**config.mk**
```make
export PLATFORM = ihp-sg13g2
export DESIGN_NAME = csr_access_sequencer
export DESIGN_NICKNAME = d
export VERILOG_FILES = /design/src/rtl/csr_access_sequencer.sv
export SDC_FILE = /design/constraint.sdc
export NUM_CORES = 1
export LEC_CHECK = 0
export BUFFER_PORTS_ARGS = -buffer_cell sg13g2_buf_2
export CAP_MARGIN = 15
export CORE_UTILIZATION = 40
export DETAILED_ROUTE_END_ITERATION = 10
export SYNTH_ARGS = -nofsm -noshare
export SYNTH_HDL_FRONTEND = slang
export SYNTH_SLANG_ARGS = --single-unit
```
**constraint.sdc**
```tcl
create_clock -name clock -period 1.7 [get_ports clock]
set_input_delay 0 -clock clock [delete_from_list [all_inputs] [get_ports clock]]
set_output_delay 0 -clock clock [all_outputs]
set_load 0.01 [all_outputs]
```
**src/rtl/csr_access_sequencer.sv**
```systemverilog
// Zicsr instruction sequencer: runs one CSRRW/S/C(I) as a fixed
// read-then-write operation against the CSR file. It performs the
// legality checks and returns the old CSR value plus an illegal flag.
module csr_access_sequencer #(
  parameter int XLEN   = 32,
  parameter int ADDR_W = 12
) (
  input  logic              clock,
  input  logic              reset,
  input  logic              req_valid,
  output logic              req_ready,
  input  logic [2:0]        req_funct3,
  input  logic [ADDR_W-1:0] req_addr,
  input  logic [XLEN-1:0]   req_rs1_val,
  input  logic [4:0]        req_rs1_idx,
  input  logic [4:0]        req_rd_idx,
  input  logic [1:0]        priv_mode,
  input  logic              flush,
  output logic              csr_rd_en,
  output logic [ADDR_W-1:0] csr_addr,
  input  logic [XLEN-1:0]   csr_rdata,
  input  logic              csr_rd_illegal,
  output logic              csr_wr_en,
  output logic [XLEN-1:0]   csr_wdata,
  output logic              resp_valid,
  input  logic              resp_ready,
  output logic [XLEN-1:0]   resp_rdata,
  output logic              resp_illegal
);

  typedef enum logic [1:0] {
    IDLE  = 2'd0,
    READ  = 2'd1,
    WRITE = 2'd2,
    RESP  = 2'd3
  } state_t;

  localparam logic [1:0] OP_RW = 2'b01;
  localparam logic [1:0] OP_RS = 2'b10;
  localparam logic [1:0] OP_RC = 2'b11;

  state_t state;

  // Request fields captured at accept
  logic [1:0]      op_p0;
  logic [XLEN-1:0] src_p0;
  logic            read_req_p0;
  logic            write_req_p0;
  logic            illegal_p0;

  // Old CSR value captured in READ
  logic [XLEN-1:0] old_val_p1;

  // Write strobe armed at the end of READ; flush/reset can still veto it
  logic            wr_en_q;

  logic            accept;
  logic [XLEN-1:0] src_in;
  logic            write_req_in;
  logic            read_req_in;
  logic            dec_illegal_in;
  logic            rd_fault;

  // Read-modify-write combine for the three CSR operations
  function automatic logic [XLEN-1:0] csr_combine(input logic [1:0]      op,
                                                  input logic [XLEN-1:0] old_val,
                                                  input logic [XLEN-1:0] src);
    logic [XLEN-1:0] res;
    res = src;
    case (op)
      OP_RS:   res = old_val | src;
      OP_RC:   res = old_val & ~src;
      default: res = src;
    endcase
    return res;
  endfunction

  // Decode-time legality: bad funct3, insufficient privilege, write to read-only
  function automatic logic decode_illegal(input logic [1:0]        op,
                                          input logic [ADDR_W-1:0] addr,
                                          input logic [1:0]        priv,
                                          input logic              write_req);
    logic bad_op;
    logic bad_priv;
    logic bad_ro;
    bad_op   = (op == 2'b00);
    bad_priv = (addr[9:8] > priv);
    bad_ro   = write_req && (addr[11:10] == 2'b11);
    return bad_op || bad_priv || bad_ro;
  endfunction

  assign accept         = req_valid && req_ready && !flush;
  assign src_in         = req_funct3[2] ? XLEN'(req_rs1_idx) : req_rs1_val;
  assign write_req_in   = (req_funct3[1:0] == OP_RW) || (src_in != '0);
  assign read_req_in    = (req_funct3[1:0] != OP_RW) || (req_rd_idx != 5'd0);
  assign dec_illegal_in = decode_illegal(req_funct3[1:0], req_addr, priv_mode, write_req_in);
  assign rd_fault       = csr_rd_en && csr_rd_illegal;
  assign csr_wr_en      = wr_en_q && !flush && !reset;

  // Sequencer FSM with registered control and response outputs
  always_ff @(posedge clock) begin
    if (reset) begin
      state        <= IDLE;
      req_ready    <= 1'b1;
      csr_rd_en    <= 1'b0;
      csr_addr     <= '0;
      wr_en_q      <= 1'b0;
      csr_wdata    <= '0;
      resp_valid   <= 1'b0;
      resp_rdata   <= '0;
      resp_illegal <= 1'b0;
      read_req_p0  <= 1'b0;
      write_req_p0 <= 1'b0;
      illegal_p0   <= 1'b0;
    end else begin
      case (state)
        // stage p0: accept and decode
        IDLE: begin
          if (accept) begin
            state        <= READ;
            req_ready    <= 1'b0;
            csr_addr     <= req_addr;
            read_req_p0  <= read_req_in;
            write_req_p0 <= write_req_in;
            illegal_p0   <= dec_illegal_in;
            // CSRRW rd=x0 still probes so an unimplemented address faults
            csr_rd_en    <= !dec_illegal_in;
          end
        end
        // stage p1: CSR read and existence probe
        READ: begin
          csr_rd_en <= 1'b0;
          if (flush) begin
            state     <= IDLE;
            req_ready <= 1'b1;
          end else begin
            state      <= WRITE;
            illegal_p0 <= illegal_p0 || rd_fault;
            wr_en_q    <= write_req_p0 && !illegal_p0 && !rd_fault;
            csr_wdata  <= csr_combine(op_p0, csr_rdata, src_p0);
          end
        end
        // stage p2: CSR write
        WRITE: begin
          wr_en_q <= 1'b0;
          if (flush) begin
            state     <= IDLE;
            req_ready <= 1'b1;
          end else begin
            state        <= RESP;
            resp_valid   <= 1'b1;
            resp_illegal <= illegal_p0;
            resp_rdata   <= illegal_p0 ? '0 : old_val_p1;
          end
        end
        // stage p3: hold response until consumed
        RESP: begin
          if (flush || resp_ready) begin
            state        <= IDLE;
            req_ready    <= 1'b1;
            resp_valid   <= 1'b0;
            resp_illegal <= 1'b0;
            resp_rdata   <= '0;
          end
        end
        default: begin
          state     <= IDLE;
          req_ready <= 1'b1;
          csr_rd_en <= 1'b0;
          wr_en_q   <= 1'b0;
        end
      endcase
    end
  end

  // Datapath capture of operands and old value (no reset needed)
  always_ff @(posedge clock) begin
    if (accept) begin
      op_p0  <= req_funct3[1:0];
      src_p0 <= src_in;
    end
    if (state == READ) begin
      old_val_p1 <= read_req_p0 ? csr_rdata : '0;
    end
  end

endmodule

```
=== After elaboration in Yosys (flattened, before gate mapping) ===
Cells that the tools add are included.

* Output and inout bits: 81
* Input port bits: 97
* Register bits after elaboration: 152

* $lt $le $gt $ge: 1
* Eq/ne operators: 13
* Bitwise gates (word level): 4
* Muxes and demuxes: 27
* Reduce and logical (&&, ||, !) cells: 35

{| class="wikitable"
|+ Operator list
! operator !! count
|-
| 32-bit two-way mux || 4
|-
| 32-bit one-hot mux with 2 select lines || 2
|-
| 32-bit bitwise AND || 1
|-
| 32-bit inverter || 1
|-
| 32-bit bitwise OR || 1
|-
| 32-bit nonzero test || 1
|-
| 2-bit equality test (second input constant) || 5
|-
| 1-bit two-way mux || 10
|-
| 1-bit one-hot mux with 2 select lines || 5
|-
| 2-bit AND reduction || 5
|-
| 3-bit AND reduction || 3
|-
| 1-bit logical AND || 8
|-
| 2-bit two-way mux || 4
|-
| 2-bit inequality test (second input constant) || 4
|-
| 2-bit one-hot mux with 4 select lines || 1
|-
| 1-bit logical OR || 6
|-
| 2-bit nonzero test || 3
|-
| 1-bit zero test || 5
|-
| 5-bit nonzero test || 1
|-
| 2-bit by 1-bit equality test with 1-bit output (second input constant) || 2
|-
| 2-bit zero test || 2
|-
| 2-bit by 1-bit inequality test with 1-bit output (second input constant) || 2
|-
| 1-bit one-hot mux with 3 select lines || 1
|-
| 2-bit greater-than comparator || 1
|-
| 2 further kinds || 2
|}

=== Longest topological paths before layout ===
Gate-level depths: netlist (run 1).

* Depth after elaboration: 8
* Gate-level depth with buffers: 8
* Gate-level depth less buffers: 5

=== Worst setup path before layout (run 1) ===
OpenSTA, ideal clock, no wires.

* Path type: reg-to-reg
* Start point: reg req_ready
* End point: reg csr_rd_en
* Data required time: 1.574 ns
* Setup slack: 0.764 ns
* Library setup time: 0.126 ns
* Arrival time: 0.810 ns
* Path buffers: 1
* Stages on the path, launching flop included: 7
* Path through: dfrbpq_1 > nand3b_1 > buf_4 > a21o_1 > nor4_2 > nand3_1 > a21oi_1

* Longest elaborated chain between the ends: 4

{| class="wikitable"
|+ RTL lines
! item !! RTL line !! text
|-
| start, declared || 11 || <nowiki>output logic req_ready,</nowiki>
|-
| start signal, assigned || 104 || <nowiki>req_ready <= 1'b1;</nowiki>
|-
| start signal, assigned || 121 || <nowiki>req_ready <= 1'b0;</nowiki>
|-
| start signal, assigned || 135 || <nowiki>req_ready <= 1'b1;</nowiki>
|-
| 1-bit logical AND (2 in series) || 92 || <nowiki>assign accept = req_valid && req_ready && !flush;</nowiki>
|-
| 2-bit inequality test (no source line) || n/a ||
|-
| 2-bit AND reduction (no source line) || n/a ||
|-
| end signal, assigned || 127 || <nowiki>csr_rd_en <= !dec_illegal_in;</nowiki>
|-
| end, declared || 19 || <nowiki>output logic csr_rd_en,</nowiki>
|}

Every way passes these cells.
A chain may end at the register's enable or synchronous reset.

=== Final worst setup path (run 1) ===
* Start point: reg state[1]
* End point: reg read_req_p0

* Longest elaborated chain between the ends: 2

{| class="wikitable"
|+ RTL lines
! item !! RTL line !! text
|-
| start, declared || 42 || <nowiki>state_t state;</nowiki>
|-
| start signal, assigned || 103 || <nowiki>state <= IDLE;</nowiki>
|-
| start signal, assigned || 120 || <nowiki>state <= READ;</nowiki>
|-
| start signal, assigned || 134 || <nowiki>state <= IDLE;</nowiki>
|-
| 2-bit zero test || 116 || <nowiki>case (state)</nowiki>
|-
| 2-bit AND reduction (no source line) || n/a ||
|-
| end signal, assigned || 123 || <nowiki>read_req_p0 <= read_req_in;</nowiki>
|-
| end, declared || 47 || <nowiki>logic read_req_p0;</nowiki>
|}

Every way passes these cells.

==> impl.org, run 1 <==
** Timing
- Worst setup skew after layout :: between 0.005 and 0.006 ns
- Number of pins with negative max-slew slack in the final report :: 0
- The number of max-fanout violations in the final report was 1.
- Slew at the pin with the worst max-slew slack :: ~0.46 ns
- Final number of hold-violating endpoints :: 0
- Sum Neg Setup Slack :: 0 ns
- Setup repair after global routing left no endpoint under its margin.
- Setup violations remaining at the end of the flow were counted as 0.
- For this run, the top clock speed supported by timing is 653 MHz.
- The worst pin sits at a relative slew slack of 0.815.
- Dividing the final minimum period by the clock period gives 0.901.
- Time the final worst path needs with I/O delays and setup :: about 1.5 ns
- Post-Route Hold Slack :: about 0.019 ns

** Synthesis
- Ranking of synthesized cells by instance count :: nand2_1, a21oi_1, dfrbpq_1, o21ai_1, nand3_1
- Prevailing post-synth register cell :: dfrbpq_1
- A synthesized cell averages roughly 16 um2.
- Warning count from the yosys run :: 1
- Post-synth top area share :: 0.577
- Post-synth top area cell :: dfrbpq_1
- Cell area after technology mapping :: 12,900 um2
- The most common cell in the synthesized netlist is nand2_1.
- In the post-synthesis netlist, the biggest area contributors are dfrbpq_1, a21oi_1, nand2_1.
- Gate count of the mapped netlist :: approximately 800
- Number of distinct standard cells referenced by the synthesized netlist :: 30
- Synthesis-stage register bit count :: between 150 and 200
- The share of the Yosys chip area taken by registers is 0.577.

** Drt
- Total routed wire length on the Metal2 layer :: 17.5 mm
- Remaining antenna violation count :: 0
- Total number of vias :: roughly 7k
- For this block, the initial DRC count from the detailed router was about 300.
- Dividing the detail-routed wire length by the instance count gives around 25 um.
- Total detailed-routing wirelength :: roughly 32 mm
- Before antenna repair, the detailed router went through 4 iterations.
- Summed over all nets, wire length on Metal4 after detailed routing comes to between 800 and 900 um.
- After detailed routing, the Metal3 layer carries 14.0 mm of wire.
- Drc violations :: 0
- Post-detailed-route via-to-cell ratio :: around 5.3

** Final layout
- Syn-to-layout area delta :: 46.9%
- Filler cell count :: 1,668
- Final-stage net count :: around 1.4k
- Summing all flip-flop and latch instances after layout gives about 7400 um2.
- The number of antenna diodes in the final layout is 0.
- Fraction of final layout cells with drive strength greater than 1 :: 0.187
- Summing all multi-input logic gate instances after layout gives approximately 4700 um2.
- Final std cell area, no fill :: between 15,000 and 20,000 um2

** Setup path
- For the worst setup path, the data required time is between 1.5 and 2 ns.
- STA puts the critical path data arrival time at between 1.5 and 2 ns.
- Among all stages on the critical path, the largest delay is contributed by dlygate4sd3_1.
- For this run, the slowest stage of the critical path takes a little over 0.4 ns.
- Worst Setup End Kind :: register
- Walking the worst path, the cells encountered are buf_1 -> nor2_1 -> nand2b_1 -> nor4_1 -> dlygate4sd3_1 -> nor3_1.
- The critical path is of the register to register type.
- Largest driver fanout on the critical path :: 8
- Crit path launch type :: register

** Clock network
- Counting the buffers created by CTS gives about 50.
- Count of hold buffers inserted by post-cts repair :: 98
- Clock-pin slew was measured on the worst setup and hold paths at 0.03 ns.
- CTS tree :: done
- Skew-Pair Late Insertion Delay :: around 0.37 ns
- Total clock sinks :: 152
- Buffer type at the clock tree root :: buf_8
- The number of setup buffers added after CTS is 0.
- The clock tree synthesis step divided the H-tree into 5 levels.
- Number of gates resized after cts :: 0
- The clock passes through at most 3 buffers.

** Global routing
- Maximum number of pins on one net before global-route repair :: 17
- Gr ovfl total :: 0
- The number of antenna violations at the first check in global routing came to 0.
- First-pass GRT wire length :: 49.0 mm
- Via count of the first global-routing pass :: 7,105
- In the global route stage, overall resource usage came out at 0.0936.

** Placement
- Routability-driven placement finished with a final weighted congestion of about 0.56.
- Total cell area at the placement stage :: about 16,000 um2
- Buffers on Ports :: between 150 and 200
- Post-DP HPWL :: approximately 25 mm

** Flow run
- Number of maximum-capacitance constraint violations :: 0

** Pwr
- Maximum VDD drop :: between 0.015 and 0.02 V
- Power per cell area :: around 540 nW/um2
- In this run the static leakage power is 938 nW.

** Status
- Outcome :: complete, but fails checks
- The checks that failed: max-fanout violations.

** Floorplanning
- Die span in y :: 215 um
- In this run the standard cell core region covers roughly 32,000 um2.
- In this run the horizontal extent of the chip is 215 um.
- Number of core rows :: 47
- The die covers 46,100 um2.
- The initial utilization of the core area, before any placement, comes to 0.406.
- Top-level I/O count :: between 150 and 200
- Across the placement rows, the number of tap cells is 0.

** Min path
- Min-delay worst type :: primary input to register
==> final timing paths <==
| kind | start | endpoint | slack (ns) | depth (start not counted) |
|---|---|---|---|---|
| worst max register to register | state[1] | read_req_p0 | 0.17 | 6 |
| worst min register to register | csr_wdata[7] | csr_wdata[7] | 0.29 | 2 |
| worst max-delay path | state[1] | read_req_p0 | 0.17 | 6 |
| worst min-delay path | priv_mode[1] | csr_rd_en | 0.02 | 5 |
==> state kept, by name (all words and copies together), names as in the netlist <==
register and cells:
req_ready 1, write_req_p0 1, op_p0 2, illegal_p0 1
resp_rdata 32, old_val_p1 32, read_req_p0 1, csr_wdata 32
resp_illegal 1, csr_addr 12, state 2, wr_en_q 1
csr_rd_en 1, resp_valid 1, src_p0 32
==> per-layer routing <==
metal	share of wire	GRT usage
Metal3	0.43	0.145
Metal2	0.54	0.237
Metal4	0.027	0.00250
Metal5	0	0
==> area by class of cell <==
cell class,instances,share of cell area
Clock inverter,8,0.00230
Tie cell,152,0.0582
Clock buffer,49,0.0793
Multi-Input combinational cell,542,0.248
Sequential cell,152,0.393
Inverter,38,0.0110
Timing Repair Buffer,363,0.208
==> critical path, delay by kind of cell (launching register included) <==
family / cells / cell delay [ns]
simple gates: 4 / 0.63
buf+inv: 2 / 0.57
flops: 1 / 0.21
==> cells by family after synthesis <==
group	synth area share
AO/OA/AOI/OAI	0.169
buffers and inverters	0.0583
flip-flops	0.577
multiplexers	0.00141
other	0.000562
AND/OR/NAND/NOR	0.194
==> through the flow <==
| step | cells | total power [mW] | setup slack, ns | util |
|---|---|---|---|---|
| 6_report | 1304 | 10.2 | 0.169 | 0.596 |
| 5_1_grt | 1304 | 10.5 | 0.0385 | 0.596 |
| 4_1_cts | 1304 | 10.2 | 0.207 | 0.596 |
| 3_5_place_dp | 1149 | 5.97 | 0.371 | 0.497 |
| 3_3_place_gp | 1149 | 5.96 | 0.397 | 0.497 |
| 2_1_floorplan | 948 | 5.69 | 0.764 | - |
==> cells in the final DEF (no fill, tap or decap), drive strengths merged <==
master and instances:
and3 2, buf 314, or4 1, nand3b 1, nand4 3, nor3 4, nor2b 7, nand2 164
tiehi 152, a22oi 3, a221oi 4, o21ai 72, nor2 10, nand2b 30, dfrbpq 152, and2 3
inv 46, or2 2, a21oi 157, a21o 1, nand3 66, dlygate4sd3 98, mux2 1, nor4 11
==> report_power, final <==
part           internal (mW)  switching, mW  total (mW)
clock                   2.80           1.26        4.06
combinational          0.378          0.433       0.811
sequential              5.18          0.104        5.28
total                   8.36           1.80        10.2
Power figures use the tool's default switching activity.
==> inputs of run 2 (changes only) <==
--- a/config.mk
+++ b/config.mk
@@ -5,10 +5,10 @@
 export SDC_FILE = /design/constraint.sdc
 export NUM_CORES = 1
 export LEC_CHECK = 0
-export BUFFER_PORTS_ARGS = -buffer_cell sg13g2_buf_2
 export CAP_MARGIN = 15
 export CORE_UTILIZATION = 40
 export DETAILED_ROUTE_END_ITERATION = 10
+export DONT_BUFFER_PORTS = 1
 export SYNTH_ARGS = -nofsm -noshare
 export SYNTH_HDL_FRONTEND = slang
 export SYNTH_SLANG_ARGS = --single-unit
==> run 2 against run 1 <==
The flow still finishes with violations (max-fanout violations). Global-route usage increased by 0.16 points. Clock power barely moved. First-iteration DRC count shrank 6.6%. Design area is 4.3% lower. Sequential power is essentially flat. Routed wire length up 4.0%.
==> impl.org, run 2 (synthesis gave the netlist of run 1 again) <==
** Status
- The run finished, with violations left.
- Violations in the final reports :: max-fanout violations

** Setup path
- Top delay family on crit path :: buffers and inverters
- The critical path is of the register to register type.
- The most critical setup path has its startpoint at state[1].
- CP peak stage delay :: 0.38 ns (-0.03 ns)
- Slack of the worst reg-to-reg path :: 0.13 ns (-0.04 ns)
- The signal on the critical path passes through inv_1 -> a21oi_2 -> and2_2 -> buf_2 -> buf_1 -> nand3_1 -> a21oi_1 -> dlygate4sd3_1.
- Arrival time at the worst endpoint :: 1.82 ns (+0.04 ns)
- Count of buffering cells on the critical path with inverters included :: 4 (+2)
- The worst setup path is captured at a register.
- The number of logic stages on the critical path including buffering is 8 (+2).
- Launch instance of the worst register-to-register path :: state[1]
- In this run the critical register-to-register path is captured at resp_rdata[6].
- Worst-case reg-to-reg path depth :: 8 (+2)
- WP data required :: 1.95 ns (about the same)
- STA classifies the critical path startpoint as a register.
- Largest driver fanout on the critical path :: 7 (-1)
- Among all stages on the critical path, the largest delay is contributed by dlygate4sd3_1.
- Following the worst setup path forward leads to its endpoint at resp_rdata[6].

** Clock network
- The clock input transition at the sequential cells of the worst setup and hold paths came to 0.03 ns (about the same).
- The number of CTS-inserted buffers was 49 (unchanged).
- The tree is rooted in a buf_8.
- Total clock sinks :: 152 (unchanged)
- TritonCTS built the clock tree.
- The clock insertion delay at the later pin of the skew report was 0.37 ns (about the same).
- Worst-case clock buffer depth :: 3 (unchanged)
- The number of H-tree levels is 5 (unchanged).

** Timing
- Post-Route Hold Slack :: 0.0208 ns (+0.00198 ns)
- The final worst setup slack came to 0.131 ns (-0.0382 ns).
- The final critical path time including I/O delays and setup is 1.57 ns (+0.0382 ns).
- The slew of the pin with the lowest slew margin is 0.292 ns (-0.172 ns).
- The final worst-path cycle share came to 0.923 (+0.0225).
- The achievable clock frequency is 637 MHz (-2.4%).
- The setup violation total in the final timing report was 0 (unchanged).
- The setup TNS was 0 ns (unchanged).
- Number of max-fanout violations in the final report :: 1 (unchanged)
- The number of pins with negative max-slew slack in the final report is 0 (unchanged).
- Worst setup skew after layout :: 0.00508 ns (-0.000428 ns)
- The normalized max-slew margin was 0.883 (+0.0688).
- The final hold violation count came to 0 (unchanged).

** Drt
- The total number of vias was 6,608 (-3.5%).
- The number of search-and-repair iterations in the first detailed-routing pass came to 5 (+1).
- Routed length on Metal4 :: 1.02 mm (+19%)
- The total detailed-routing wirelength is 33.7 mm (+4.0%).
- Drc violations :: 0 (unchanged)
- The amount of wire on Metal3 after detailed routing is 14.7 mm (+4.9%).
- Total routed wire length on the Metal2 layer :: 18.0 mm (+2.5%)
- The number of vias per cell after detailed routing is 5.62 (+7.0%).
- The detailed-route wire length per cell came to 28.7 um (+15%).
- The violation count after the first detailed-routing iteration came to 284 (-6.6%).
- Remaining antenna violation count :: 0 (unchanged)

** Pwr
- The power density over cell area was 557 nW/um2 (+4.1%).
- The standby leakage power is 980 nW (+4.5%).
- The switching part of the total power was 0.176 (-0.000418).
- Cell Int Power :: 8.32 mW (-0.37%)
- The share of total power in the clock network was 0.404 (+0.004).
- The power share of the combinational group is 0.073 (-0.007).
- The largest voltage drop on the vdd net is 0.0104 V (-48%).
- Sw Pwr :: 1.78 mW (-0.65%)
- The overall power came to 10.1 mW (-0.42%).
- The sequential power share came to 0.524 (+0.004).

** Global routing
- Maximum number of pins on one net before global-route repair :: 62 (+45)
- The first-pass GRT wire length was 48.9 mm (-0.22%).
- The global router's overall resource usage came to 0.0952 (+0.00157).
- The remaining global-route overflow was 0 (unchanged).
- The number of global-route vias before repair is 6,716 (-5.5%).
- Antenna violations before repair :: 0 (unchanged)

** Final layout
- The library cells used most frequently in the layout, excluding fill and tap cells, are nand2_1, a21oi_1, dfrbpq_1, tiehi, dlygate4sd3_1.
- The final-stage net count was 1,267 (-9.2%).
- Flip-flop and latch area :: 7450 um2 (unchanged)
- The area used by multi-input combinational logic was 4720 um2 (+0.42%).
- Filler cell count :: 1,703 (+2.1%)
- The area growth from synthesis to layout is 40.5%.
- Utilization of the core after routing :: 0.570 (-0.0257)
- Most common cell after layout, fill and taps aside :: nand2_1
- The fraction of final layout cells with drive strength greater than 1 is 0.0587 (-0.128).
- N_diodes :: 0 (unchanged)

** Placement
- The port buffer count is 0 (-100%).
- Post-DP HPWL :: 23.4 mm (-5.8%)
- The final RePlAce weighted congestion was 0.560 (-0.53%).
- Worst setup timing slack at the placement stage :: 0.352 ns (-0.0192 ns)

** Floorplanning
- Number of core rows :: 47 (unchanged)
- Width of the die :: 215 um (unchanged)
- Initial Util :: 0.406 (unchanged)
- The core region area came to 31,800 um2 (unchanged).
- Tap cell count :: 0 (unchanged)
- The full die area was 46,100 um2 (unchanged).
- The die extent in y was 215 um (unchanged).
- Top-level I/O count :: 178 (unchanged)

** Flow run
- Number of maximum-capacitance constraint violations :: 0 (unchanged)

** Min path
- The min-delay analysis places its worst path in the category primary input to register.
## run 2: cell count changes in the layout (fill, tap and decap cells not counted), sizes merged
cell         delta
dlygate4sd3    +52
buf           -180
## run 2: power by group through the flow
stage               logic [mW]  clock network (mW)  registers (mW)
detailed placement       0.474                   0            5.33
global route             0.818                4.27            5.31
global placement         0.463                   0            5.33
CTS                      0.705                4.11            5.29
floorplan                0.403                   0            5.29
finish                   0.734                4.08            5.29
## run 2: layer usage
metal   part of all wire  global-route usage
Metal2              0.53               0.234
Metal3              0.44               0.153
Metal4             0.030             0.00221
Metal5                 0                   0
## run 2: how the worst min path moves through the flow
| stage | start | slack, ns | to | cells past startpoint |
|---|---|---|---|---|
| final | req_funct3[2] | 0.02 | write_req_p0 | 4 |
| after global routing | priv_mode[0] | 0.002 | illegal_p0 | 4 |
| after CTS | priv_mode[0] | 0.001 | illegal_p0 | 4 |
| after detailed placement | flush | 0.07 | state[1] | 1 |
| after global placement | flush | 0.08 | state[1] | 1 |
| after floorplan | csr_rdata[0] | 0.10 | old_val_p1[0] | 2 |
## run 2: through the flow
step	area, um2	std cells
floorplan	14000	948
global placement	14000	951
detailed placement	14000	951
CTS	18000	1157
global route	18100	1176
finish	18100	1176
## run 2: cell type report
cell class / count / share of cell area
Tie cell: 152 / 0.0608
Inverter: 38 / 0.0115
Multi-Input combinational cell: 542 / 0.260
Clock inverter: 8 / 0.00240
Timing Repair Buffer: 235 / 0.172
Sequential cell: 152 / 0.411
Clock buffer: 49 / 0.0829
## run 2: timing repair
action / in CTS / in global routing
setup endpoints to repair: 0 / 18
setup buffers: 0 / 7
hold buffers: 149 / 1
hold endpoints to repair: 152 / 3
gates resized for setup: 0 / 6
## run 2: worst reg2reg max path, stage by stage, from the launching register on
cell and delay (ns):
dfrbpq_1 0.23, inv_1 0.12, a21oi_2 0.13, and2_2 0.15
buf_2 0.12, buf_1 0.12, nand3_1 0.09, a21oi_1 0.10
dlygate4sd3_1 0.38
==> inputs of run 3 (changes only) <==
--- a/config.mk
+++ b/config.mk
@@ -9,6 +9,7 @@
 export CORE_UTILIZATION = 40
 export DETAILED_ROUTE_END_ITERATION = 10
 export DONT_BUFFER_PORTS = 1
+export GPL_TIMING_DRIVEN = 0
 export SYNTH_ARGS = -nofsm -noshare
 export SYNTH_HDL_FRONTEND = slang
 export SYNTH_SLANG_ARGS = --single-unit
==> constraint.sdc (replaced) <==
create_clock -name clock -period 1.56 [get_ports clock]
set_input_delay 0 -clock clock [delete_from_list [all_inputs] [get_ports clock]]
set_output_delay 0 -clock clock [all_outputs]
set_load 0.01 [all_outputs]
==> run 3 against run 2 <==
The run still ends with max-fanout violations unresolved. Maximum frequency up 9.5%. Setup slack got worse by 0.0036 ns. Clock-buffer cell count unchanged. Combinational power rose by 12%. Core utilization is 1.5 points lower. Global-route usage is 0.12 points higher. Clock skew decreased by 0.00088 ns. Critical endpoint is now read_req_p0. Largest power group unchanged. Highest routed layer unchanged.
==> impl.org, run 3 (synthesis gave the netlist of run 1 again) <==
** Status
- Outcome :: complete, but fails checks
- Violations in the final reports :: max-fanout violations

** Clock network
- The clock input transition at the sequential cells of the worst setup and hold paths is 0.03 ns (about the same).
- Htree depth :: 5 (unchanged)
- The number of CTS-inserted buffers came to 49 (unchanged).
- Total clock sinks :: 152 (unchanged)
- Buffer type at the clock tree root :: buf_8
- The largest buffer count on any clock path came to 3 (unchanged).
- TritonCTS built the clock tree.
- Skew-Pair Late Insertion Delay :: 0.37 ns (about the same)

** Timing
- Setup repair after global routing left no endpoint under its margin.
- Final critical-path share of the clock period :: 0.919 (-0.00457)
- The final worst setup slack came to 0.127 ns (-0.00365 ns).
- Final-report setup violation count :: 0 (unchanged)
- The worst hold margin is 0.0115 ns (-0.00932 ns).
- The number of max-fanout violations in the final report was 1 (unchanged).
- Worst setup skew after layout :: 0.00421 ns (-0.000877 ns)
- The normalized max-slew margin came to 0.880 (-0.00321).
- Upper clock frequency limit :: 698 MHz (+9.5%)
- Number of pins with negative max-slew slack in the final report :: 0 (unchanged)
- The final critical path time including I/O delays and setup is 1.43 ns (-0.136 ns).
- Final number of hold-violating endpoints :: 0 (unchanged)
- The slew of the pin with the lowest slew margin is 0.300 ns (+0.00804 ns).

** Pwr
- The switching part of the total power came to 0.179 (+0.00261).
- Clock share of power :: 0.402 (-0.002)
- The overall power came to 11.0 mW (+9.1%).
- The switching power of the nets came to 1.97 mW (+11%).
- Part of the total power dissipated in combinational logic :: 0.074 (about the same)
- The standby leakage power is 998 nW (+1.8%).
- The internal power summed over all cells came to 9.05 mW (+8.7%).
- The sequential power share is 0.523 (about the same).
- Power per cell area :: 625 nW/um2 (+12%)
- Maximum VDD drop :: 0.0135 V (+30%)

** Drt
- The total number of vias was 6,569 (-0.59%).
- Post-detailed-route via-to-cell ratio :: 5.63 (+0.26%)
- The number of search-and-repair iterations in the first detailed-routing pass came to 5 (unchanged).
- The total detailed-routing wirelength is 33.8 mm (+0.15%).
- The remaining antenna violation count after routing is 0 (unchanged).
- The detailed-route wire length per cell is 28.9 um (+1.0%).
- Number of design-rule violations left by the first detailed-router iteration :: 279 (-1.8%)
- The detailed-route DRC error count came to 0 (unchanged).

** Final layout
- The total of fill cells in the finished design came to 1,741 (+2.2%).
- Fraction of final layout cells with drive strength greater than 1 :: 0.0780 (+0.0194)
- The area growth from synthesis to layout is 36.7%.
- The final-stage net count was 1,257 (-0.79%).
- The count of inserted antenna diode cells was 0 (unchanged).
- Commonest cells after routing, fill and taps aside :: nand2_1, a21oi_1, dfrbpq_1, tiehi, dlygate4sd3_1
- The area used by multi-input combinational logic came to 4710 um2 (-0.23%).
- Most common cell after layout, fill and taps aside :: nand2_1
- Flip-flop and latch area :: 7450 um2 (unchanged)

** Global routing
- The largest net degree at the start of global routing is 17 (-73%).
- GRT Overall Usage :: 0.0963 (+0.00117)
- The number of global-route vias before repair came to 6,447 (-4.0%).
- Gr ovfl total :: 0 (unchanged)
- The number of antenna violations at the first check in global routing is 0 (unchanged).
- The first-pass GRT wire length was 48.9 mm (about the same).

** Min path
- The tightest min-delay check is of the primary input to register type.

** Setup path
- STA classifies the critical path startpoint as a register.
- STA classifies the critical path endpoint as a register.
- WP data required :: 1.82 ns (-0.13 ns)
- Largest driver fanout on the critical path :: 8 (+1)
- The critical path data arrival time was 1.69 ns (-0.13 ns).
- Critical Setup Path Class :: register to register

** Placement
- The pre-CTS worst setup slack was -0.191 ns (-0.543 ns).
- Post-DP HPWL :: 25.9 mm (+11%)
- The final RePlAce weighted congestion is 0.559 (about the same).
- Buffers on Ports :: 0 (unchanged)

** Floorplanning
- The initial core utilization was 0.406 (unchanged).
- The count of boundary I/O pins was 178 (unchanged).
- The full die area came to 46,100 um2 (unchanged).
- Number of core rows :: 47 (unchanged)
- Tap cell count :: 0 (unchanged)
- The die width is 215 um (unchanged).
- Die span in y :: 215 um (unchanged)
- Core Footprint :: 31,800 um2 (unchanged)

** Flow run
- Number of maximum-capacitance constraint violations :: 0 (unchanged)
==> run 3: metrics by stage <==
step           setup TNS, ns  cell area [um2]   util  cells
3_3_place_gp               0            14000  0.440    948
5_1_grt                    0            17600  0.555   1166
6_report                   0            17600  0.555   1166
2_1_floorplan              0            14000      -    948
3_5_place_dp           -1.56            14400  0.453   1004
4_1_cts                    0            17600  0.554   1163
==> run 3: area by class of cell <==
cell class	count	area share
multi-input combinational	542	0.267
timing repair buffer	161	0.118
inverter	38	0.0118
clock buffer	49	0.0852
tie	152	0.0625
buffer	64	0.0308
clock inverter	8	0.00247
sequential	152	0.422
==> run 3: worst max-delay path, cell delays in order, from the launching register on <==
cell	delay, ns
dfrbpq_1	0.18
buf_8	0.08
buf_2	0.11
nor2_1	0.15
nand2b_1	0.19
nor4_1	0.17
dlygate4sd3_1	0.41
nor3_1	0.03
==> run 3: per-layer routing <==
metal | wire length [um] | global-route usage
Metal5 | 0 | 0
Metal4 | 977 | 0.000577
Metal3 | 14300 | 0.148
Metal2 | 18500 | 0.247
==> run 3: final timing paths <==
| path | from | to | slack (ns) | cells after the start |
|---|---|---|---|---|
| worst min-delay path | req_rs1_val[24] | csr_rd_en | 0.01 | 5 |
| worst max register to register | state[0] | read_req_p0 | 0.13 | 7 |
| worst min register to register | src_p0[5] | src_p0[5] | 0.29 | 2 |
| worst max-delay path | state[0] | read_req_p0 | 0.13 | 7 |
==> run 3: power groups by stage <==
stage          Combinational [mW]  Sequential, mW  Clock, mW
2_1_floorplan               0.439            5.76          0
3_3_place_gp                0.562            5.80          0
3_5_place_dp                0.615            5.81          0
4_1_cts                     0.809            5.77       4.48
5_1_grt                     0.915            5.79       4.67
6_report                    0.821            5.77       4.44
==> run 3: repair_timing <==
item / 4_1_cts / 5_1_grt
endpoints found under the hold margin: 122 / 0
endpoints found under the setup margin: 22 / 51
pin swaps: 1 / 0
setup buffers: 2 / 3
hold buffers: 100 / 0
gates resized for setup: 3 / 4
